===== src/rtl/rom_streamer_if.sv =====
// rom_streamer_if: command, ROM and output-stream signals of rom_streamer.
// csum exists only when ROM_STREAM_CSUM_EN is defined.
interface rom_streamer_if #(
  parameter int ADDR_W = 8,
  parameter int DATA_W = 32
) ();
  logic              start;
  logic [ADDR_W-1:0] base_addr;
  logic [ADDR_W:0]   length;
  logic              busy;
  logic              done;
  logic [ADDR_W-1:0] rom_address;
  logic [DATA_W-1:0] rom_q;
  logic              out_valid;
  logic              out_ready;
  logic [DATA_W-1:0] out_data;
  logic [ADDR_W-1:0] out_addr;
`ifdef ROM_STREAM_CSUM_EN
  logic [DATA_W-1:0] csum;
`endif

  modport slave (
    input  start, base_addr, length, rom_q, out_ready,
    output busy, done, rom_address, out_valid, out_data, out_addr
`ifdef ROM_STREAM_CSUM_EN
    , output csum
`endif
  );

  modport master (
    output start, base_addr, length, rom_q, out_ready,
    input  busy, done, rom_address, out_valid, out_data, out_addr
`ifdef ROM_STREAM_CSUM_EN
    , input csum
`endif
  );
endinterface


===== src/rtl/rom_streamer.sv =====
// rom_streamer: streams a range of a latency-L synchronous ROM as valid/ready.
// Define ROM_STREAM_CSUM_EN to add a running XOR checksum (csum) of delivered words.
module rom_streamer #(
  parameter int ADDR_W      = 8,
  parameter int DATA_W      = 32,
  parameter int ROM_LATENCY = 2,
  parameter int FIFO_DEPTH  = ROM_LATENCY + 2
) (
  input logic           clock,
  input logic           reset,
  rom_streamer_if.slave bus
);
  localparam int PW = (FIFO_DEPTH > 1) ? $clog2(FIFO_DEPTH) : 1;
  localparam int CW = $clog2(FIFO_DEPTH + 1);
  localparam int LW = ADDR_W + 1;

  typedef enum logic [1:0] {IDLE, RUN, DRAIN} state_t;

  state_t r_state;
  state_t w_next;

  logic [ADDR_W-1:0] r_base;
  logic [LW-1:0]     r_len;
  logic [LW-1:0]     r_issued;
  logic              r_busy;
  logic              r_done;
  logic [ADDR_W-1:0] r_rom_addr;
  logic              r_iss;

  logic [ROM_LATENCY-1:0] r_vld;
  logic [ADDR_W-1:0]      r_tadr [ROM_LATENCY];

  logic [CW-1:0]     r_inflight;
  logic [CW-1:0]     r_count;
  logic [PW-1:0]     r_wp;
  logic [PW-1:0]     r_rp;
  logic [DATA_W-1:0] r_mdata [FIFO_DEPTH];
  logic [ADDR_W-1:0] r_maddr [FIFO_DEPTH];

  logic              w_accept;
  logic              w_zero;
  logic              w_issue;
  logic              w_finish;
  logic              w_push;
  logic              w_pop;
  logic              w_valid;
  logic              w_credit;
  logic [CW:0]       w_occ;
  logic [ADDR_W-1:0] w_issue_addr;

  function automatic logic [PW-1:0] f_inc(input logic [PW-1:0] p);
    return (p == PW'(FIFO_DEPTH - 1)) ? '0 : p + 1'b1;
  endfunction

  assign w_valid = (r_count != '0);
  assign w_pop   = w_valid && bus.out_ready;
  assign w_push  = r_vld[ROM_LATENCY-1];

  // A slot being popped this cycle is already free for a new issue.
  assign w_occ    = {1'b0, r_inflight} + {1'b0, r_count}
                  - {{CW{1'b0}}, w_pop};
  assign w_credit = (w_occ < (CW+1)'(FIFO_DEPTH));

  // State register.
  always_ff @(posedge clock) begin
    if (reset) r_state <= IDLE;
    else       r_state <= w_next;
  end

  // Next state and per-cycle control decisions.
  always_comb begin
    w_next       = r_state;
    w_accept     = 1'b0;
    w_zero       = 1'b0;
    w_issue      = 1'b0;
    w_finish     = 1'b0;
    w_issue_addr = r_base + r_issued[ADDR_W-1:0];
    unique case (r_state)
      IDLE: begin
        if (bus.start) begin
          w_accept = 1'b1;
          if (bus.length == '0) begin
            w_zero = 1'b1;
          end else begin
            w_issue      = 1'b1;
            w_issue_addr = bus.base_addr;
            w_next       = RUN;
          end
        end
      end
      RUN: begin
        if (r_issued == r_len) w_next  = DRAIN;
        else if (w_credit)     w_issue = 1'b1;
      end
      DRAIN: begin
        if (r_inflight == '0 && r_count == '0) begin
          w_finish = 1'b1;
          w_next   = IDLE;
        end
      end
      default: w_next = IDLE;
    endcase
  end

  // Transfer bookkeeping, ROM address and status outputs.
  always_ff @(posedge clock) begin
    if (reset) begin
      r_base     <= '0;
      r_len      <= '0;
      r_issued   <= '0;
      r_busy     <= 1'b0;
      r_done     <= 1'b0;
      r_rom_addr <= '0;
      r_iss      <= 1'b0;
    end else begin
      r_done <= w_zero | w_finish;
      r_iss  <= w_issue;
      if (w_accept) begin
        r_base <= bus.base_addr;
        r_len  <= bus.length;
        r_busy <= !w_zero;
      end
      if (w_finish) r_busy <= 1'b0;
      if (w_issue) begin
        r_rom_addr <= w_issue_addr;
        r_issued   <= w_accept ? LW'(1) : r_issued + 1'b1;
      end
    end
  end

  // Tag pipeline aligning each issued address with its ROM data.
  always_ff @(posedge clock) begin
    if (reset) begin
      r_vld <= '0;
      for (int i = 0; i < ROM_LATENCY; i++) r_tadr[i] <= '0;
    end else begin
      r_vld[0]  <= r_iss;
      r_tadr[0] <= r_rom_addr;
      for (int i = 1; i < ROM_LATENCY; i++) begin
        r_vld[i]  <= r_vld[i-1];
        r_tadr[i] <= r_tadr[i-1];
      end
    end
  end

  // Reads issued but not yet landed in the FIFO.
  always_ff @(posedge clock) begin
    if (reset) r_inflight <= '0;
    else       r_inflight <= r_inflight + CW'(w_issue) - CW'(w_push);
  end

  // Output FIFO, first-word fall-through.
  always_ff @(posedge clock) begin
    if (reset) begin
      r_wp    <= '0;
      r_rp    <= '0;
      r_count <= '0;
      for (int i = 0; i < FIFO_DEPTH; i++) begin
        r_mdata[i] <= '0;
        r_maddr[i] <= '0;
      end
    end else begin
      if (w_push) begin
        r_mdata[r_wp] <= bus.rom_q;
        r_maddr[r_wp] <= r_tadr[ROM_LATENCY-1];
        r_wp          <= f_inc(r_wp);
      end
      if (w_pop) r_rp <= f_inc(r_rp);
      r_count <= r_count + CW'(w_push) - CW'(w_pop);
    end
  end

  // Credit accounting must never let the FIFO overflow.
  always_ff @(posedge clock) begin
    if (!reset && w_push && !w_pop) assert (r_count < CW'(FIFO_DEPTH));
  end

`ifdef ROM_STREAM_CSUM_EN
  logic [DATA_W-1:0] r_csum;

  // Running XOR of accepted words, restarted by each accepted start.
  always_ff @(posedge clock) begin
    if (reset)         r_csum <= '0;
    else if (w_accept) r_csum <= '0;
    else if (w_pop)    r_csum <= r_csum ^ bus.out_data;
  end

  assign bus.csum = r_csum;
`endif

  assign bus.busy        = r_busy;
  assign bus.done        = r_done;
  assign bus.rom_address = r_rom_addr;
  assign bus.out_valid   = w_valid;
  assign bus.out_data    = r_mdata[r_rp];
  assign bus.out_addr    = r_maddr[r_rp];
endmodule

===== src/flat_wrapper.sv =====
// flat-port wrapper written by rule: the top's interface ports become plain ports
module rom_streamer_flat 
#(
  parameter int ADDR_W      = 8,
  parameter int DATA_W      = 32,
  parameter int ROM_LATENCY = 2,
  parameter int FIFO_DEPTH  = ROM_LATENCY + 2
)
  (clock, reset, bus_start, bus_base_addr, bus_length, bus_rom_q, bus_out_ready, bus_busy, bus_done, bus_rom_address, bus_out_valid, bus_out_data, bus_out_addr);
  rom_streamer_if #(.ADDR_W(ADDR_W), .DATA_W(DATA_W)) bus_i ();
  input logic clock;
  input logic reset;
  input wire logic [$bits(bus_i.start)-1:0] bus_start;
  input wire logic [$bits(bus_i.base_addr)-1:0] bus_base_addr;
  input wire logic [$bits(bus_i.length)-1:0] bus_length;
  input wire logic [$bits(bus_i.rom_q)-1:0] bus_rom_q;
  input wire logic [$bits(bus_i.out_ready)-1:0] bus_out_ready;
  output wire logic [$bits(bus_i.busy)-1:0] bus_busy;
  output wire logic [$bits(bus_i.done)-1:0] bus_done;
  output wire logic [$bits(bus_i.rom_address)-1:0] bus_rom_address;
  output wire logic [$bits(bus_i.out_valid)-1:0] bus_out_valid;
  output wire logic [$bits(bus_i.out_data)-1:0] bus_out_data;
  output wire logic [$bits(bus_i.out_addr)-1:0] bus_out_addr;
  assign bus_i.start = bus_start;
  assign bus_i.base_addr = bus_base_addr;
  assign bus_i.length = bus_length;
  assign bus_i.rom_q = bus_rom_q;
  assign bus_i.out_ready = bus_out_ready;
  assign bus_busy = bus_i.busy;
  assign bus_done = bus_i.done;
  assign bus_rom_address = bus_i.rom_address;
  assign bus_out_valid = bus_i.out_valid;
  assign bus_out_data = bus_i.out_data;
  assign bus_out_addr = bus_i.out_addr;
  rom_streamer #(.ADDR_W(ADDR_W), .DATA_W(DATA_W), .ROM_LATENCY(ROM_LATENCY), .FIFO_DEPTH(FIFO_DEPTH)) u_core (.clock(clock), .reset(reset), .bus(bus_i));
endmodule

===== config.mk =====
export PLATFORM = ihp-sg13g2
export DESIGN_NAME = rom_streamer_flat
export DESIGN_NICKNAME = d
export VERILOG_FILES = /design/src/rtl/rom_streamer_if.sv /design/src/rtl/rom_streamer.sv /design/src/flat_wrapper.sv
export SDC_FILE = /design/constraint.sdc
export NUM_CORES = 1
export LEC_CHECK = 0
export BUFFER_PORTS_ARGS = -buffer_cell sg13g2_buf_2
export CORE_MARGIN = 20
export CORE_UTILIZATION = 39
export CTS_BUF_LIST = sg13g2_buf_4 sg13g2_buf_8
export DETAILED_ROUTE_END_ITERATION = 8
export GPL_ROUTABILITY_DRIVEN = 0
export PLACE_DENSITY = 0.64
export SYNTH_ARGS = -nofsm -noshare
export SYNTH_HDL_FRONTEND = slang
export SYNTH_SLANG_ARGS = --single-unit
export TNS_END_PERCENT = 10

===== constraint.sdc =====
create_clock -name clock -period 2.8 [get_ports clock]
set_input_delay 0.14 -clock clock [delete_from_list [all_inputs] [get_ports clock]]
set_output_delay 0.14 -clock clock [all_outputs]
set_load 0.01 [all_outputs]

== Yosys cells after proc, flatten, opt, wreduce, memory -nomap -nowiden ==
Memories as Yosys holds them, arrays and structs flattened. A register that Yosys moved wholly into a read port is not among the register bits.
Cells that the tools add are included.
Word-level totals
  bits in registers: 51
  output and inout port bits: 51
  logic and storage cells: 92
  memories: 3
  memory bits (writable): 176
Memory list
  u_core.r_mdata: depth 4, bits a word 32, rd ports 1, clocked after memory_dff 1, write ports 4, RTL line rom_streamer.sv:37  | logic [DATA_W-1:0] r_mdata [FIFO_DEPTH];
  u_core.r_maddr: depth 4, bits a word 8, rd ports 1, clocked after memory_dff 1, write ports 4, RTL line rom_streamer.sv:38  | logic [ADDR_W-1:0] r_maddr [FIFO_DEPTH];
  u_core.r_tadr: depth 2, bits a word 8, rd ports 2, clocked after memory_dff 0, write ports 2, RTL line rom_streamer.sv:31  | logic [ADDR_W-1:0] r_tadr [ROM_LATENCY];
Operators by class
  $add $sub $neg: 10
  equality and inequality tests: 9
  bitwise logic cells: 3
  multiplexer cells: 41
  order comparisons: 1
  reductions and logical operators: 12
Operators with widths (number)
  $mux 8: 6
  $mux 32: 1
  $reduce_or 32->1: 1
  $mux 2: 12
  $mux 1: 19
  $add 9x1->9 const B: 1
  $eq 9x9->1: 1
  $logic_not 9->1: 1
  $mux 9: 1
  $add 8x8->8: 1
  $reduce_or 8->1: 1
  $add 3x1->3: 2
  $eq 2x2->1 const B: 3
  $logic_not 3->1: 2
  $pmux 2 s3: 1
  $sub 3x1->3: 2
  $add 2x1->2 const B: 2
  $add 3x3->4: 1
  $lt 4x3->1 const B: 1
  $ne 2x1->1 const B: 2
  $ne 2x2->1 const B: 2
  $reduce_and 4->1: 1
  $sub 4x1->4: 1
  $or 1x1->1: 3
  7 further kinds: 8

== Logic depth before layout (Yosys ltp) ==
Gate-level depths: netlist (run 1).
  word-level depth: 9
  gate-level depth with buffers: 10
  gate-level depth less buffers: 7

== Worst setup path before layout (run 1) ==
Ideal clock, no wire load.
  path kind: register to register
  start point: register u_core.r_issued[1]
  end point: register u_core.r_inflight[2]
  buffers on the path: 3
  period minus slack after synthesis: 1.348 ns
  path slack: 1.452 ns
  stages on the path, launching flop included: 11
  arrival time: 1.227 ns
  setup time: 0.122 ns
  cells stage by stage: dfrbpq_1 -> buf_16 -> xnor2_1 -> nand4_1 -> nor4_2 -> or3_1 -> buf_4 -> buf_8 -> a21oi_1 -> a21oi_2 -> mux2_1
Between the ends
  longest elaborated chain between the ends: 5
RTL lines
  start: declaration: RTL line rom_streamer.sv:24  | logic [LW-1:0] r_issued;
  start signal: assignment: RTL line rom_streamer.sv:126  | r_issued <= w_accept ? LW'(1) : r_issued + 1'b1;
  $eq 9x9->1: RTL line rom_streamer.sv:92  | if (r_issued == r_len) w_next = DRAIN;
  $mux 1: RTL line rom_streamer.sv:92
  $pmux 1 s2: RTL line rom_streamer.sv:78  | unique case (r_state)
  $add 3x1->3: RTL line rom_streamer.sv:149  | else r_inflight <= r_inflight + CW'(w_issue) - CW'(w_push);
  $sub 3x1->3: RTL line rom_streamer.sv:149
  end signal: assignment: RTL line rom_streamer.sv:149
  end: declaration: RTL line rom_streamer.sv:33  | logic [CW-1:0] r_inflight;
Every way passes these cells.
A chain may end at the register's enable or synchronous reset.

==> results of run 1 <==
[cells by family (layout without fill, tap and decap cells)]
logic type / after synthesis / in the layout
XOR/XNOR: 34 / 34
buffers and inverters: 104 / 249
other: 1 / 229
AO/OA/AOI/OAI: 225 / 225
flip-flops: 229 / 229
multiplexers: 47 / 47
AND/OR/NAND/NOR: 385 / 385
[cell type report]
type	count	share of cell area
Tie cell	229	0.0724
Sequential cell	229	0.489
Inverter	10	0.00237
Timing Repair Buffer	197	0.0705
Multi-Input combinational cell	691	0.323
Clock buffer	42	0.0431
[worst max-delay path, delay by kind of cell, from the launching register on]
family / cells / cell delay, ns
buf+inv: 3 / 0.65
flops: 1 / 0.32
mux: 1 / 0.34
[through the flow]
stage	total power, W	utilization	area, um^2	std cells	setup slack, ns
2_1_floorplan	0.00509	-	21300	1253	1.45
3_3_place_gp	0.00519	0.448	22000	1356	1.12
3_5_place_dp	0.00520	0.448	22000	1356	1.08
4_1_cts	0.00714	0.468	23000	1398	1.04
5_1_grt	0.00733	0.468	23000	1398	0.946
6_report	0.00710	0.468	23000	1398	1.07
[path summary, 6_finish.rpt]
check / end / start / slack [ns] / cells past startpoint
setup / recovery: bus_out_addr[0] / flop / 1.07 / 4
hold / removal: u_core.r_len[5] / bus_length[5] / 0.05 / 3
hold reg to reg: u_core.r_tadr[0][13] / u_core.r_tadr[0][5] / 0.25 / 1
setup reg to reg: u_core.r_mdata[2][28] / u_core.r_vld[1] / 1.09 / 7
[power by group]
| part | internal (W) | switching [W] | total (W) |
|---|---|---|---|
| Clock | 0.00111 | 0.000837 | 0.00194 |
| Combinational | 0.000253 | 0.000279 | 0.000532 |
| Sequential | 0.00456 | 0.0000625 | 0.00463 |
[flip-flops by register name, summed over array words and instances (netlist names), named ones only]
signal / flops
u_core.bus.done: 1
u_core.r_issued: 9
u_core.r_count: 3
u_core.r_inflight: 3
u_core.bus.rom_address: 8
u_core.r_len: 9
u_core.r_state: 2
u_core.bus.busy: 1
u_core.r_tadr: 16
u_core.r_vld: 2
u_core.r_mdata: 128
u_core.r_iss: 1
u_core.r_wp: 2
u_core.r_base: 8
u_core.r_maddr: 32
u_core.r_rp: 2
[layout by cell type, fill, tap and decap left out]
cell	netlist	layout
or3_1	3	3
mux4_1	40	40
nand4_1	2	2
xor2_1	6	6
nor2b_1	23	23
buf_1	76	93
or4_1	1	1
tiehi	1	229
buf_8	6	42
a22oi_1	3	3
nor4_2	1	1
and2_1	10	10
nand3b_1	4	4
and3_1	1	1
nor4_1	3	3
dfrbpq_1	229	229
a221oi_1	9	9
and4_1	1	1
nand3_1	90	90
a21oi_2	1	1
inv_1	10	10
nor2b_2	1	1
nor3_2	1	1
a21oi_1	30	30
nor3_1	11	11
o21ai_1	179	179
or2_1	1	1
buf_2	6	104
nor2_1	46	46
nand2b_1	8	8
a21o_1	3	3
xnor2_1	28	28
mux2_1	7	7
nor2_2	1	1
nand2_1	177	177
[per-layer routing]
layer | track usage | wire, um
Metal4 | 0 | 446
Metal5 | 0 | 0
Metal2 | 0.167 | 19100
Metal3 | 0.112 | 16300
==> flow_summary.ini, run 1 <==
[finish]
seq_area_um2 = 11200
final_layout_size_suffix_gt1_frac = 0.108
area_growth_pct = 17.2
num_antenna_cells = 0
fillers = 2878
multi_input_area_um2 = 7420
nets = 1449

[yosys]
syn_inst = 1025
post-synth-top-area-cell = dfrbpq_1
synthSimpleGateAreaFrac = 0.161
synth_xor_area_frac = 0.0252
ys_seq_area_frac = 0.573
yosysTopAreaCellShare = 0.573
synth-compound-area-share = 0.108
yosys_warnings = 1
ys_ff_latch = 229
ys_top_cells_by_area = dfrbpq_1, o21ai_1, mux4_1
synth_comb_area_leader = simple AND/OR/NAND/NOR gates
syn_area_um2 = 19600
ys_types = 37
synth_most_common_cell = dfrbpq_1
yosys_most_used_dff = dfrbpq_1
yosys-top-cells-count = dfrbpq_1, o21ai_1, nand2_1
syn-mean-instance-area_um2 = 19.1
synthMuxAreaShare = 0.0843

[timing]
tightest_slew_ns = 0.448
holdWs_ns = 0.0453
slew_violations = 0
period_needed_ns = 1.73
relSlewSlack = 0.821
fin_skew_ns = 0.00915
fanout_violations = 0
setup_tns_ns = 0
final-hold-violation-count = 0
post-route-period-util = 0.617
setup_violations = 0
max_freq_mhz = 579
rsz0062_at_grt = false

[clock_tree]
htree_num_levels = 3
ctsResizeCount = 0
cts-buffers-inserted = 38
clock-sinks = 229
ctsHoldBuffers = 0
clk_pin_slew_ns = 0.03
cts-root-buf = buf_8
clock_latency_ns = 0.27
tritoncts = built
post_cts.repair.setup_buffers = 0
cts_max_path_buffers = 3

[drt]
vias = 7939
first_iter_violations = 377
wl_um = 35900
drtPass1Iterations = 4
postRouteAntennaNets = 0
routedWlPerCell_um = 25.7
drc = 0
vias_per_cell = 5.68

[global_route]
grt_pass1_vias = 8416
grt_max_degree = 9
antenna_found_initial = 0
gr-total-overflow = 0
grt_usage = 0.0682
grt_pass1_wl_um = 56700

[die]
initial_utilization = 0.400
rows = 58
die-area_um2 = 69800
ios = 104
die_height_um = 264
n_tap_cell = 0
fp.coreArea_um2 = 49000
chipWidth_um = 264

[worst_setup_path]
cp_common_cell = buf_1
crit_required_ns = 2.66
critPathCaptureType = output pin
cp_max_fo = 6
worstPathArrival_ns = 1.59
critPathMaxStageDelay_ns = 0.34
critical_path_class = reg2out
crit_chain = buf_1, buf_1, mux4_1, buf_2
cp_slowest_cell = mux4_1
start_kind = flop

[job]
cap_violations = 0

[hold_path]
hold_class = in2reg

[placement]
io_buffers = 103
dp_hpwl_um = 27600

[power]
p_leak_nw = 1730
peakVddDrop_v = 0.00308
p_per_area_nw_per_um2 = 309

[outcome]
status = completed
No activity file was read; power rests on OpenSTA's default activity.
==> run 2, diff against run 1 <==
==> constraint.sdc (replaced) <==
create_clock -name clock -period 1.75 [get_ports clock]
set_input_delay 0.0875 -clock clock [delete_from_list [all_inputs] [get_ports clock]]
set_output_delay 0.0875 -clock clock [all_outputs]
set_load 0.01 [all_outputs]
==> run 2 against run 1 <==
Against the previous run: hold slack lost 0.012 ns; final area increased by 2.4%; sequential power increased by 60%; critical endpoint is now u_core.r_issued[0]; largest power group unchanged; highest routed layer is now Metal5.
==> flow_summary.ini, run 2 (synthesis results as in run 1) <==
[timing]
fanout_violations = 0
setup_violations = 0
final-hold-violation-count = 0
max_freq_mhz = 649
relSlewSlack = 0.788
holdWs_ns = 0.0333
slew_violations = 0
period_needed_ns = 1.54
post-route-period-util = 0.880
layout_setup_ws_ns = 0.209
tightest_slew_ns = 0.532
rsz0062_at_grt = false
fin_skew_ns = 0.00910
setup_tns_ns = 0

[drt]
drc = 0
metal2Wirelength_um = 19500
first_iter_violations = 381
vias_per_cell = 5.57
dr_wl_metal4_um = 366
routedWlPerCell_um = 25.1
vias = 7991
drtPass1Iterations = 4
wl_um = 36000
postRouteAntennaNets = 0
metal3_length_um = 16200

[clock_tree]
tritoncts = built
cts_max_path_buffers = 3
htree_num_levels = 3
clock-sinks = 229
clock_latency_ns = 0.28
cts-root-buf = buf_8
clk_pin_slew_ns = 0.03
cts-buffers-inserted = 38

[finish]
final_cell_mix = dfrbpq_1, tiehi, o21ai_1
nets = 1485
reg_top3 = u_core.r_mdata: 128 flops, u_core.r_maddr: 32 flops, u_core.r_tadr: 16 flops
fillers = 2855
num_antenna_cells = 0
area_growth_pct = 20.0
design_area_um2 = 23500
final_layout_size_suffix_gt1_frac = 0.116
top_register = u_core.r_mdata
largest_register_ffs = 128

[worst_setup_path]
rrSetupSlack_ns = 0.23
path_delay_family = buffers and inverters
path_buf_inv = 4
critPathMaxStageDelay_ns = 0.36
critPathCaptureType = flop
worstPathArrival_ns = 1.70
cp.depth = 10
ff2ff_path_depth = 8
endpoint = u_core.r_issued[0]
crit_chain = dlygate4sd3_1, buf_2, nor4_1, nand3_1, buf_1, and2_1, nor2_2, buf_1, mux2_1, nor2_1
start_kind = input pin
crit_required_ns = 1.91
r2r-start = u_core.r_issued[0]
critPathLaunch = bus_length[2]
worst_r2r_endpoint = u_core.bus.rom_address[3]
cp_slowest_cell = dlygate4sd3_1
cp_max_fo = 7
cp_common_cell = buf_1
critical_path_class = in2reg

[placement]
postPlaceCellArea_um2 = 22200
io_buffers = 103
place_ws_ns = 0.266
dp_hpwl_um = 27800

[power]
p_per_area_nw_per_um2 = 486
p_leak_nw = 1710
p_total_w = 0.0114
peakVddDrop_v = 0.00590

[global_route]
gr-total-overflow = 0
grt_usage = 0.0688
antenna_found_initial = 0
grt_pass1_wl_um = 57000
grt_pass1_vias = 8550
grt_max_degree = 9

[die]
initial_utilization = 0.400
die-area_um2 = 69800
rows = 58
ios = 104
fp.coreArea_um2 = 49000
chipWidth_um = 264
n_tap_cell = 0
die_height_um = 264

[hold_path]
hold_class = in2reg

[job]
cap_violations = 0

[outcome]
status = completed
[run 2: final cells by class]
type,count,area (um^2),share of cell area
Clock buffer,42,991,0.0421
Tie cell,229,1660,0.0707
Timing Repair Buffer,233,2160,0.0919
Inverter,10,54.4,0.00232
Multi-Input combinational cell,691,7420,0.316
Sequential cell,229,11200,0.477
[run 2: how the worst min path moves through the flow]
| stage | to | slack, ns | from | cells past startpoint |
|---|---|---|---|---|
| final | u_core.r_mdata[3][17] | 0.03 | bus_rom_q[17] | 3 |
| after global routing | u_core.r_mdata[1][14] | 0.004 | bus_rom_q[14] | 3 |
| after CTS | u_core.r_mdata[3][17] | 0.007 | bus_rom_q[17] | 3 |
| after detailed placement | u_core.r_tadr[0][12] | 0.25 | u_core.r_tadr[0][4] | 1 |
| after global placement | u_core.r_vld[0] | 0.25 | u_core.r_iss | 1 |
| after floorplan | u_core.bus.rom_address[5] | 0.19 | bus_base_addr[5] | 2 |
[run 2: layer usage]
layer	vias up	share of wire	track usage
Metal2	3531	0.54	0.170
Metal4	6	0.010	0
Metal3	77	0.45	0.111
Metal1	4377	-	-
Metal5	-	0.00042	0
[run 2: timing repair]
item / CTS / global route
setup buffers: 0 / 0
hold endpoints to repair: 25 / 0
gates resized for setup: 0 / 0
hold buffers: 18 / 0
[run 2: through the flow]
step | std cells | util
6_report | 1434 | 0.479
4_1_cts | 1434 | 0.479
3_5_place_dp | 1374 | 0.453
3_3_place_gp | 1374 | 0.453
2_1_floorplan | 1253 | -
5_1_grt | 1434 | 0.479
[run 2: report_power, final]
part | internal (W) | total [W] | switching, W
Sequential | 0.00730 | 0.00740 | 0.0000976
Clock | 0.00177 | 0.00311 | 0.00134
Combinational | 0.000443 | 0.000903 | 0.000460
Total | 0.00951 | 0.0114 | 0.00190
[run 2: tightest hold or removal path, delay by kind of cell]
family | cells | cell delay [ns]
AO/OA/AOI/OAI | 1 | 0.06
buffers and inverters | 1 | 0.06
AND/OR/NAND/NOR | 1 | 0.07
==> run 3, diff against run 2 <==
--- a/config.mk
+++ b/config.mk
@@ -11,7 +11,7 @@
 export CTS_BUF_LIST = sg13g2_buf_4 sg13g2_buf_8
 export DETAILED_ROUTE_END_ITERATION = 8
 export GPL_ROUTABILITY_DRIVEN = 0
-export PLACE_DENSITY = 0.64
+export PLACE_DENSITY = 0.66
 export SYNTH_ARGS = -nofsm -noshare
 export SYNTH_HDL_FRONTEND = slang
 export SYNTH_SLANG_ARGS = --single-unit
==> constraint.sdc (replaced) <==
create_clock -name clock -period 1.41 [get_ports clock]
set_input_delay 0.0705 -clock clock [delete_from_list [all_inputs] [get_ports clock]]
set_output_delay 0.0705 -clock clock [all_outputs]
set_load 0.01 [all_outputs]
==> run 3 against run 2 <==
Against the previous run: routed wire length up 1.6%; final area rose by 1.7%; combinational power grew 38%; sequential share of layout area down 0.73 points; largest cell class unchanged; critical path depth shrank 1; hold slack lost 0.0096 ns; highest routed layer unchanged.
==> flow_summary.ini, run 3 (synthesis results as in run 1) <==
[power]
power_frac_seq = 0.644
internal_power_w = 0.0118
swShare = 0.168
p_leak_nw = 1690
clkPwrFrac = 0.269
p_sw_w = 0.00239
p_per_area_nw_per_um2 = 595
pwr-share-comb = 0.087
peakVddDrop_v = 0.00468

[job]
cap_violations = 0

[timing]
slew_violations = 0
relSlewSlack = 0.876
rsz0062_at_grt = true
fin_skew_ns = 0.00928
setup_violations = 0
period_needed_ns = 1.40
tightest_slew_ns = 0.310
post-route-period-util = 0.993
final-hold-violation-count = 0
max_freq_mhz = 714
fanout_violations = 0

[clock_tree]
clock-sinks = 229
htree_num_levels = 3
clk_pin_slew_ns = 0.03
cts_max_path_buffers = 3
cts-root-buf = buf_8
cts-buffers-inserted = 38
clock_latency_ns = 0.28
tritoncts = built

[die]
chipWidth_um = 264
die-area_um2 = 69800
ios = 104
n_tap_cell = 0
die_height_um = 264
rows = 58
initial_utilization = 0.400
fp.coreArea_um2 = 49000

[worst_setup_path]
cp_max_fo = 3
worstPathArrival_ns = 1.56
cp_common_cell = mux2_1
crit_chain = xnor2_1, nand4_1, nor4_2, buf_2, nor3_2, buf_1, nor2_2, mux2_1, mux2_1
critPathMaxStageDelay_ns = 0.19
path_buf_inv = 2
critical_path_class = reg2reg
cp_slowest_cell = dfrbpq_2
start_kind = flop
crit_required_ns = 1.57
critPathCaptureType = flop
path_delay_family = simple AND/OR/NAND/NOR gates

[drt]
routedWlPerCell_um = 24.7
drtPass1Iterations = 4
vias_per_cell = 5.51
wl_um = 36600
drc = 0
vias = 8151
first_iter_violations = 299
postRouteAntennaNets = 0

[finish]
final_cell_mix = tiehi, dfrbpq_1, o21ai_1
reg_top3 = u_core.r_mdata: 128 flops, u_core.r_maddr: 32 flops, u_core.r_tadr: 16 flops
final_layout_size_suffix_gt1_frac = 0.131
design_area_um2 = 23900
multi_input_area_um2 = 7460
area_growth_pct = 22.0
num_antenna_cells = 0
nets = 1529
top_register = u_core.r_mdata
fin_util = 0.487
largest_register_ffs = 128
fillers = 2824
final_common_cell = tiehi
seq_area_um2 = 11200

[placement]
dp_hpwl_um = 27900
io_buffers = 103
postPlaceCellArea_um2 = 22400

[global_route]
grt_max_degree = 9
grt_pass1_vias = 8708
gr-total-overflow = 0
grt_usage = 0.0696
antenna_found_initial = 0
grt_pass1_wl_um = 57800

[outcome]
status = completed

[hold_path]
hold_class = in2reg
[run 3: changes by cell type in the layout (fill, tap and decap cells not counted), sizes merged]
cell / before / now
inv: 10 / 12
dlygate4sd3: 18 / 22
buf: 257 / 296
[run 3: worst paths after layout]
check / from / cells past startpoint / endpoint / slack (ns)
worst max-delay path: u_core.r_len[4] / 9 / u_core.r_inflight[1] / 0.01
worst min-delay path: bus_rom_q[30] / 3 / u_core.r_mdata[0][30] / 0.02
worst max register to register: u_core.r_len[4] / 9 / u_core.r_inflight[1] / 0.01
worst min register to register: u_core.r_tadr[0][6] / 1 / u_core.r_tadr[0][14] / 0.26
[run 3: routing by layer]
metal | wire length (um) | global-route usage
Metal2 | 20000 | 0.175
Metal3 | 15900 | 0.110
Metal4 | 696 | 0
Metal5 | 2 | 0
[run 3: layout make-up]
class | count | share of cell area
inverter | 10 | 0.00228
tie | 229 | 0.0695
timing repair buffer | 277 | 0.105
sequential | 229 | 0.470
multi-input combinational | 691 | 0.312
clock inverter | 2 | 0.000531
clock buffer | 41 | 0.0405
[run 3: worst register-to-register path: cells and delay by family (launching register included)]
family                 cells  stage delay (ns)
flip-flops                 1             0.19
multiplexers               2             0.31
AND/OR/NAND/NOR            4             0.45
XOR/XNOR                   1             0.10
buffers and inverters      2             0.22
[run 3: what timing repair did]
item	CTS	global route
hold endpoints to repair	34	0
setup buffers	0	9
setup endpoints to repair	3	51
gates cloned	0	0
gates resized for setup	1	25
hold buffers	22	0
pin swaps	1	20
[run 3: power by group through the flow]
stage	registers [W]	logic [W]	clock network (W)
detailed placement	0.00925	0.00114	0
global route	0.00918	0.00137	0.00413
CTS	0.00916	0.00118	0.00388
floorplan	0.00922	0.000887	0
global placement	0.00924	0.00113	0
finish	0.00916	0.00125	0.00383
[run 3: stage by stage]
| stage | TNS (ns) | hold WS [ns] | total power (W) | cells | worst slack [ns] |
|---|---|---|---|---|---|
| finish | 0 | 0.0237 | 0.0142 | 1479 | 0.00976 |
| global route | -0.346 | 0.000721 | 0.0147 | 1479 | -0.0564 |
| global placement | 0 | 0.248 | 0.0104 | 1405 | 0.0290 |
| detailed placement | -0.0266 | 0.248 | 0.0104 | 1405 | -0.0137 |
| CTS | 0 | 0.00347 | 0.0142 | 1470 | 0.0151 |
| floorplan | 0 | 0.169 | 0.0101 | 1253 | 0.0616 |
